File: src/rtl/fft_input_framer.sv
// Ping-pong sample framer for the FFT core: samples land in bit-reversed slots
// of the write bank; completed banks are offered as one wide word in arrival order.
module fft_input_framer #(
  parameter int NO_STAGES    = 4,
  parameter int SAMPLE_WIDTH = 16,
  parameter int CNT_WIDTH    = 16
) (
  input  logic                                      clk,
  input  logic                                      reset,
  input  logic                                      flush,
  input  logic                                      s_valid,
  output logic                                      s_ready,
  input  logic [SAMPLE_WIDTH-1:0]                   s_data,
  input  logic                                      s_last,
  output logic                                      frame_valid,
  input  logic                                      frame_ready,
  output logic [(1<<NO_STAGES)*SAMPLE_WIDTH-1:0]    frame_data,
  output logic [CNT_WIDTH-1:0]                      frame_count,
  output logic                                      error
);

  localparam int N_POINT_FFT = 1 << NO_STAGES;
  localparam logic [NO_STAGES-1:0] LAST_IDX = NO_STAGES'(N_POINT_FFT - 1);

  // Handshakes: a transfer happens on a rising clk edge where valid && ready;
  // ready never depends on valid, and valid/data hold until the transfer.
  logic [SAMPLE_WIDTH-1:0] bank_q [2][N_POINT_FFT];
  logic [1:0]              full_q, full_d;
  logic                    wr_bank_q, wr_bank_d;
  logic                    rd_bank_q, rd_bank_d;
  logic [NO_STAGES-1:0]    wr_idx_q, wr_idx_d;
  logic [CNT_WIDTH-1:0]    frame_count_q, frame_count_d;
  logic                    error_q, error_d;
  logic                    accept;
  logic                    handshake;

  function automatic logic [NO_STAGES-1:0] bitrev(input logic [NO_STAGES-1:0] v);
    logic [NO_STAGES-1:0] r;
    r = '0;
    for (int b = 0; b < NO_STAGES; b++) r[b] = v[NO_STAGES-1-b];
    return r;
  endfunction

  assign s_ready     = !full_q[wr_bank_q];
  assign frame_valid = full_q[rd_bank_q];
  assign frame_count = frame_count_q;
  assign error       = error_q;
  assign accept      = s_valid && s_ready;
  assign handshake   = frame_valid && frame_ready;

  always_comb begin
    full_d        = full_q;
    wr_bank_d     = wr_bank_q;
    rd_bank_d     = rd_bank_q;
    wr_idx_d      = wr_idx_q;
    frame_count_d = frame_count_q;
    error_d       = error_q;
    if (flush) begin
      full_d    = 2'b00;
      wr_bank_d = 1'b0;
      rd_bank_d = 1'b0;
      wr_idx_d  = '0;
      error_d   = 1'b0;
    end else begin
      // Read and write banks differ whenever both events fire, so both updates apply.
      if (handshake) begin
        full_d[rd_bank_q] = 1'b0;
        rd_bank_d         = !rd_bank_q;
        frame_count_d     = frame_count_q + CNT_WIDTH'(1);
      end
      if (accept) begin
        if (wr_idx_q == LAST_IDX) begin
          full_d[wr_bank_q] = 1'b1;
          wr_bank_d         = !wr_bank_q;
          wr_idx_d          = '0;
          if (!s_last) error_d = 1'b1;
        end else if (s_last) begin
          wr_idx_d = '0;
          error_d  = 1'b1;
        end else begin
          wr_idx_d = wr_idx_q + NO_STAGES'(1);
        end
      end
    end
  end

  always_ff @(posedge clk or posedge reset) begin
    if (reset) begin
      full_q        <= 2'b00;
      wr_bank_q     <= 1'b0;
      rd_bank_q     <= 1'b0;
      wr_idx_q      <= '0;
      frame_count_q <= '0;
      error_q       <= 1'b0;
    end else begin
      full_q        <= full_d;
      wr_bank_q     <= wr_bank_d;
      rd_bank_q     <= rd_bank_d;
      wr_idx_q      <= wr_idx_d;
      frame_count_q <= frame_count_d;
      error_q       <= error_d;
    end
  end

  // Bank contents survive flush; stale slots are simply overwritten by later frames.
  always_ff @(posedge clk or posedge reset) begin
    if (reset) begin
      for (int b = 0; b < 2; b++)
        for (int k = 0; k < N_POINT_FFT; k++)
          bank_q[b][k] <= '0;
    end else if (!flush && accept) begin
      bank_q[wr_bank_q][bitrev(wr_idx_q)] <= s_data;
    end
  end

  always_comb begin
    frame_data = '0;
    for (int k = 0; k < N_POINT_FFT; k++)
      frame_data[k*SAMPLE_WIDTH +: SAMPLE_WIDTH] = bank_q[rd_bank_q][k];
  end

endmodule

File: config.mk
export PLATFORM = ihp-sg13g2
export DESIGN_NAME = fft_input_framer
export DESIGN_NICKNAME = d
export VERILOG_FILES = /design/src/rtl/fft_input_framer.sv
export SDC_FILE = /design/constraint.sdc
export NUM_CORES = 1
export LEC_CHECK = 0
export ABC_AREA = 1
export BUFFER_PORTS_ARGS = -buffer_cell sg13g2_buf_2
export CORE_UTILIZATION = 37
export CTS_CLUSTER_DIAMETER = 100
export DETAILED_ROUTE_END_ITERATION = 12
export GPL_TIMING_DRIVEN = 0
export PLACE_DENSITY = 0.55
export SLEW_MARGIN = 10
export SYNTH_ARGS = -nofsm -noshare
export SYNTH_HDL_FRONTEND = slang
export SYNTH_SLANG_ARGS = --single-unit
File: constraint.sdc
create_clock -name clk -period 18.05 [get_ports clk]
set_input_delay 0.9025 -clock clk [delete_from_list [all_inputs] [get_ports clk]]
set_output_delay 0.9025 -clock clk [all_outputs]
set_load 0.005 [all_outputs]
# Word-level counts from Yosys, hierarchy flattened
# Index checks and enable logic that the tools add are counted.
[word_totals]
ff_bits = 537
latchBits = 0
ramBits = 0
rom_bits = 0
inputBits = 22
out_inout_bits = 275
elab_cells = 111
n_memories = 0
[op_classes]
add_sub_neg = 2
multipliers = 0
div = 0
magnitude_cmp = 9
eq_ne = 2
n_shift = 0
n_mux = 35
bitwise = 7
n_reduce_logical = 18
[ops]
columns = ["op", "n"]
rows = [
  ["two-way mux 256 bit", 4],
  ["bitwise mux 512 bit", 1],
  ["demux 256 bit (select 1 bit)", 1],
  ["demux 16 bit (select 4 bit)", 1],
  ["adder 16 x 1 -> 16 bit, second input constant", 1],
  ["two-way mux 1 bit", 16],
  ["two-way mux 16 bit", 1],
  ["two-way mux 4 bit", 4],
  ["two-way mux 2 bit", 5],
  ["logical AND 1 bit", 7],
  ["nonzero test 2 bit", 3],
  [">= comparator 5 bit, second input constant", 1],
  ["less-than comparator 5 x 1 -> 1 bit, second input constant", 1],
  ["NOT 4 -> 5 bit", 1],
  ["adder 4 x 1 -> 4 bit, second input constant", 1],
  ["equality test 4 bit, second input constant", 1],
  [">= comparator 2 bit, second input constant", 2],
  ["zero test 1 bit", 4],
  ["less-than comparator 1 x 2 -> 1 bit, second input constant", 2],
  ["NOT 1 -> 2 bit", 2],
  ["AND reduction 2 bit", 2],
  ["!= test 3 bit, second input constant", 1],
  ["AND reduction 3 bit", 1],
  ["nonzero test 3 bit", 1],
  ["other kinds (7)", 9],
]

# Longest topological paths before layout
# Gate-level depths: netlist (run 1).
[depth]
word_depth = 12
mapped_depth = 12
ltp_nobuf = 10

# Least setup slack after synthesis (run 1)
# OpenSTA, ideal clock, no wires.
[synth_path]
kind = "input to register"
startpoint = "in flush"
endpoint = "reg bank_q[212] in the netlist's numbering"
setup_time_ns = 0.126
arrival_ns = 1.676
t_required_ns = 17.924
slack_ns = 16.247
path_stages = 10
n_path_buf = 4
cell_sequence = "buf_2 inv_2 nand2_1 nor2_2 buf_4 nand2_1 buf_4 buf_2 nand2_1 o21ai_1"
[synth_via]
elab_chain_len = 2
[synth_rtl]
columns = ["element", "line_no", "rtl"]
rows = [
  ["from (decl)", "10", "input logic flush,"],
  ["zero test 1 bit", "111", "end else if (!flush && accept) begin"],
  ["logical AND 1 bit", "111", ""],
  ["to (signal, indexed assignment)", "112", "bank_q[wr_bank_q][bitrev(wr_idx_q)] <= s_data;"],
  ["to (decl)", "27", "logic [SAMPLE_WIDTH-1:0] bank_q [2][N_POINT_FFT];"],
]
# No other way between the ends.
# A chain may end at the register's enable or synchronous reset.

# Worst setup path after layout (run 1)
[layout_path]
startpoint = "reg rd_bank_q"
endpoint = "out frame_data[206]"
[layout_via]
elab_chain_len = 4
[layout_rtl]
columns = ["element", "line_no", "rtl"]
rows = [
  ["from (decl)", "30", "logic rd_bank_q, rd_bank_d;"],
  ["from (signal assigned)", "98", "rd_bank_q <= rd_bank_d;"],
  ["NOT 1 -> 2 bit (not written as such)", "119", "frame_data[k*SAMPLE_WIDTH +: SAMPLE_WIDTH] = bank_q[rd_bank_q][k];"],
  ["two-way mux 256 bit (3 in series)", "--", ""],
  ["to (decl)", "17", "output logic [(1<<NO_STAGES)*SAMPLE_WIDTH-1:0] frame_data,"],
]
# No other way between the ends. The select of a mux whose other input is x is not followed.

==> results of run 1 <==
-- metrics by stage --
stage                     total power [mW]  hold slack (ns)
after global placement                1.90            0.276
final                                 3.01            0.284
after detailed placement              1.85            0.280
after floorplan                       1.79            0.267
after global routing                  3.07            0.296
after CTS                             3.01            0.288
-- per-layer routing --
| metal | track usage [%] | routed length, um |
|---|---|---|
| Metal5 | 0.0769 | 375 |
| Metal4 | 0.285 | 2610 |
| Metal3 | 21.5 | 66100 |
| Metal2 | 26.2 | 63300 |
-- cell usage in the layout (no fill, tap or decap), types with 2 or more instances in the layout --
| cell | instances |
|---|---|
| nand2_1 | 566 |
| nor2_1 | 22 |
| nand4_1 | 3 |
| mux2_1 | 256 |
| inv_2 | 2 |
| inv_1 | 35 |
| buf_16 | 98 |
| nand3_1 | 7 |
| nor3_2 | 2 |
| nor3_1 | 5 |
| nor2_2 | 3 |
| nor2b_2 | 3 |
| nand2_2 | 6 |
| xnor2_1 | 11 |
| buf_4 | 66 |
| xor2_1 | 3 |
| a21oi_1 | 3 |
| buf_1 | 357 |
| dfrbpq_1 | 537 |
| buf_2 | 351 |
| o21ai_1 | 518 |
-- sequential cells by signal, summed over array words and instances, names as in the netlist --
register	count
full_q	2
wr_idx_q	4
error	1
frame_count	16
rd_bank_q	1
wr_bank_q	1
bank_q	512
-- layout make-up --
cell class	count	area, sq um	area share, %
Multi-Input combinational cell	1413	14200	27.4
Timing Repair Buffer	560	4600	8.86
Clock inverter	1	5.44	0.0105
Sequential cell	537	26300	50.7
Clock buffer	98	4450	8.56
Inverter	36	200	0.384
Buffer	215	2160	4.16
-- worst paths after layout --
path	endpoint	startpoint
setup / recovery	frame_data[206]	rd_bank_q
min in group asynchronous	frame_count[10]	reset
hold reg to reg	bank_q[285]	bank_q[285]
max in group asynchronous	bank_q[118]	reset
hold / removal	bank_q[285]	bank_q[285]
setup reg to reg	bank_q[288]	wr_bank_q
-- kinds of logic (layout without fill, tap and decap cells) --
family          count (synthesis)  after routing  share of synthesized area [%]
mux                           256            256                           10.8
compound gates                523            523                           11.1
xor+xnor                       14             14                          0.474
buf+inv                       251            910                           5.50
simple gates                  620            620                           10.7
flops                         537            537                           61.4
-- where the power goes --
group / internal (mW) / switching, mW
combinational: 0.0534 / 0.105
sequential: 1.66 / 0.0135
clock: 0.788 / 0.386
-- worst max-delay path, delay by kind of cell (launching register included) --
kind / cells / cell delay, ns
multiplexers: 1 / 0.29
buffers and inverters: 5 / 1.05
flip-flops: 1 / 0.17
==> metrics.cfg, run 1 <==
[status]
status = finished with violations
violations = max-fanout violations

[timing]
setup_viol = 0
fmax_mhz = 357
layout_min_cycle_time_ns = 2.80
drv_fanout = 1
slew_viol_final = 0
skew_ns = 0.0460
fin_crit_sh_pct = 15.5
tns_ns = 0
rsz0062_at_grt = false
hold_viol = 0
worst_pin_slew_ns = 0.678
maxSlewHeadroom_pct = 73.0
fin_ws_ns = 15.25

[route]
num_vias = 18800
drtIter0Drc = 1085
antenna_left = 0
drt_pass1_iterations = 5
viasPerCell = 6.56
remaining_drc_errors = 0
post_drt_wl_per_cell_um = 46.3
wl_um = 132000

[place]
dp_cells = 2761
globalplace.congestion = 0.543
placed_area_sq_mm = 0.0475
place_ws_ns = 15.31
portBuffers = 295
hpwlAfterDp_um = 101000

[worst_hold_path]
min_path_type = reg -> reg
whs_path_depth = 2

[logic_synthesis]
yosys_warnings = 1
synth_cell_types = 26
ys_seq_area_share_pct = 61.4
synth_top_area_share_pct = 61.4
synth_fp_nets = 2223
yosys.cell_count.top_type = nand2_1
netlist_instances = 2201
synth_common_cells = 566 x nand2_1, 537 x dfrbpq_1, 518 x o21ai_1
synth_area_leader_cell = dfrbpq_1
ys.flop_type = dfrbpq_1
synth_area_sq_mm = 0.0429
postSynthAreaPerCell_sq_um = 19.5
synthTopCellsByArea = dfrbpq_1 61%, o21ai_1 11%, mux2_1 11%
ys_ff_latch = 537

[floorplanning]
design.die.area_sq_mm = 0.141
die_w_um = 375
taps = 0
std_cell_rows = 89
num_io_pins = 297
start_util_pct = 37.5
die_height_um = 375
core_sq_mm = 0.114

[global_route]
overflow = 0
antenna_found_initial = 1
grt_pass1_wl_um = 181000
grt_max_degree = 17
track_usage_pct = 11.9
grt_pass1_vias = 19900

[critical_path]
path_class = reg -> out
cp_data_required_time_ns = 17.15
worstSetupEndpointType = output pin
cp_max_fo = 8
cp.arrival_ns = 1.90
slowest_delay_ns = 0.33
rr_worst_depth = 12
slowest_stage = buf_1
crit_path_start_kind = flop
cpMostUsedCell = buf_1
cp_cell_sequence = buf_4, buf_1, buf_1, buf_1, mux2_1, buf_2
r2r_setup_slack_ns = 16.03

[cells_and_area]
fin_util_pct = 45.4
drive_gt1_share_pct = 18.6
area_delta_synth_final_pct = 21.1
n_fill_cell = 6661
diodes = 0
finalNonFillerCells = 2860
design_area_sq_mm = 0.0519
nNetsFinal = 2870

[clock_network]
root_buffer = buf_16
cts_max_path_buffers = 3
hold_buffers = 0
post-cts-setup-buffer-count = 0
clock_sinks = 537
cts_buffers = 85
cts.repair.resized = 0
clk_latency_ns = 0.37
clk_pin_slew_ns = 0.02
cts_tree = done
cts-htree-levels = 4

[power_and_ir_drop]
ir_drop_uv = 2400
leakagePower_nw = 4230
p_per_area_mw_per_mm2 = 58.0

[job]
maxCapViolations = 0

(Power assumes the default switching activity.)
==> run 2: changes to the inputs <==
--- a/config.mk
+++ b/config.mk
@@ -11,7 +11,7 @@
 export CTS_CLUSTER_DIAMETER = 100
 export DETAILED_ROUTE_END_ITERATION = 12
 export GPL_TIMING_DRIVEN = 0
-export PLACE_DENSITY = 0.55
+export PLACE_DENSITY = 0.57
 export SLEW_MARGIN = 10
 export SYNTH_ARGS = -nofsm -noshare
 export SYNTH_HDL_FRONTEND = slang
==> constraint.sdc (replaced) <==
create_clock -name clk -period 2.4 [get_ports clk]
set_input_delay 0.12 -clock clk [delete_from_list [all_inputs] [get_ports clk]]
set_output_delay 0.12 -clock clk [all_outputs]
set_load 0.005 [all_outputs]
==> metrics.cfg, run 2 (synthesized netlist as in run 1, its figures left out) <==
[cells_and_area]
regMostFlops = bank_q
fin_util_pct = 45.5
final_common_cell = nand2_1
area_delta_synth_final_pct = 21.3
drive_gt1_share_pct = 18.6
diodes = 0
nNetsFinal = 2876
mostFrequentLayoutCells = 566 x nand2_1, 537 x dfrbpq_1, 518 x o21ai_1
largest_reg_flops = 512

[timing]
layout_min_cycle_time_ns = 2.03
hold_viol = 0
fin_hold_ws_ns = 0.0430
fin_crit_sh_pct = 84.4
worst_pin_slew_ns = 0.655
tns_ns = 0
setup_viol = 0
slew_viol_final = 0
rsz0062_at_grt = false
drv_fanout = 1
skew_ns = 0.0139
fmax_mhz = 494
maxSlewHeadroom_pct = 73.9

[clock_network]
post-cts-setup-buffer-count = 0
root_buffer = buf_16
clock_sinks = 537
clk_latency_ns = 0.34
cts-htree-levels = 4
cts_max_path_buffers = 3
cts_tree = done
clk_pin_slew_ns = 0.03
cts_buffers = 85

[route]
antenna_left = 0
wl_um = 132000
viasPerCell = 6.62
drtIter0Drc = 1180
num_vias = 19000
drt_pass1_iterations = 4
remaining_drc_errors = 0
post_drt_wl_per_cell_um = 46.0

[floorplanning]
design.die.area_sq_mm = 0.141
die_w_um = 375
num_io_pins = 297
start_util_pct = 37.5
std_cell_rows = 89
die_height_um = 375
taps = 0
core_sq_mm = 0.114

[place]
hpwlAfterDp_um = 101000
globalplace.congestion = 0.545
portBuffers = 295

[global_route]
track_usage_pct = 11.9
overflow = 0
grt_pass1_vias = 19700
grt_max_degree = 17
antenna_found_initial = 0
grt_pass1_wl_um = 181000

[critical_path]
path_class = reg -> reg
rr_worst_depth = 12
timing.rr.start = wr_bank_q
r2r_setup_slack_ns = 0.37
cp_data_required_time_ns = 2.60
worstSetupEndpointType = flop
cp_max_fo = 8
crit_path_end = bank_q[203]
crit_path_start_kind = flop
cp.arrival_ns = 2.22
worstSetupStartpoint = wr_bank_q
r2r-end = bank_q[203]

[power_and_ir_drop]
leakagePower_nw = 4240
p_per_area_mw_per_mm2 = 435
ir_drop_uv = 6860

[status]
status = finished with violations
violations = max-fanout violations

[job]
maxCapViolations = 0

[worst_hold_path]
min_path_type = in -> reg

-- run 2: cell types whose count changed in the layout (fill, tap and decap cells not counted) --
| cell | previous run | this run |
|---|---|---|
| inv_1 | 35 | 34 |
| buf_1 | 357 | 358 |
| dlygate4sd3_1 | 0 | 5 |
| inv_8 | 0 | 1 |
-- run 2: cell type report --
| class | count | area [sq um] |
|---|---|---|
| buffer | 215 | 2160 |
| clock buffer | 98 | 4450 |
| clock inverter | 1 | 5.44 |
| fill | 6605 | 62300 |
| inverter | 36 | 212 |
| multi-input combinational | 1413 | 14200 |
| sequential | 537 | 26300 |
| timing repair buffer | 566 | 4690 |
-- run 2: report_power, final --
group	switching [mW]	total, mW	internal, mW
logic	0.795	1.20	0.407
registers	0.0965	12.6	12.5
clock network	2.88	8.81	5.92
-- run 2: layer usage --
| metal | wire length (um) | track usage (%) | up-vias |
|---|---|---|---|
| Metal1 | - | - | 9143 |
| Metal2 | 62600 | 26.7 | 9381 |
| Metal4 | 3820 | 0.154 | 13 |
| Metal3 | 65100 | 21.2 | 443 |
| Metal5 | 232 | 0.0481 | - |
-- run 2: how the worst min path moves through the flow --
stage | start | end | slack [ns] | depth (start not counted)
floorplan | frame_ready | rd_bank_q | 0.24 | 2
global placement | bank_q[430] | bank_q[430] | 0.28 | 2
detailed placement | bank_q[332] | bank_q[332] | 0.28 | 2
CTS | s_data[5] | bank_q[149] | 0.02 | 3
global route | s_data[5] | bank_q[149] | 0.002 | 3
finish | s_data[5] | bank_q[149] | 0.04 | 3
-- run 2: repair_timing --
item	4_1_cts	5_1_grt
hold endpoints to repair	6	1
resized for setup	0	0
hold buffers	4	1
-- run 2: critical path: stages, from the launching register on --
cell and delay, ns:
dfrbpq_1 0.23, nor2_1 0.07, a21oi_2 0.11, nand2_2 0.12
nor2_2 0.23, buf_4 0.19, buf_1 0.29, nand2_1 0.11
buf_2 0.13, buf_4 0.09, buf_1 0.17, nand2_1 0.08
o21ai_1 0.05
-- run 2: metrics by stage --
step / std cells / power, mW / setup slack, ns / instance area (sq um)
after detailed placement: 2762 / 13.9 / 0.390 / 47500
after floorplan: 2201 / 13.2 / 0.894 / 42900
after global placement: 2496 / 13.8 / -0.000706 / 45600
after global routing: 2866 / 23.1 / 0.197 / 52000
after CTS: 2865 / 22.6 / 0.321 / 52000
final: 2866 / 22.6 / 0.375 / 52000
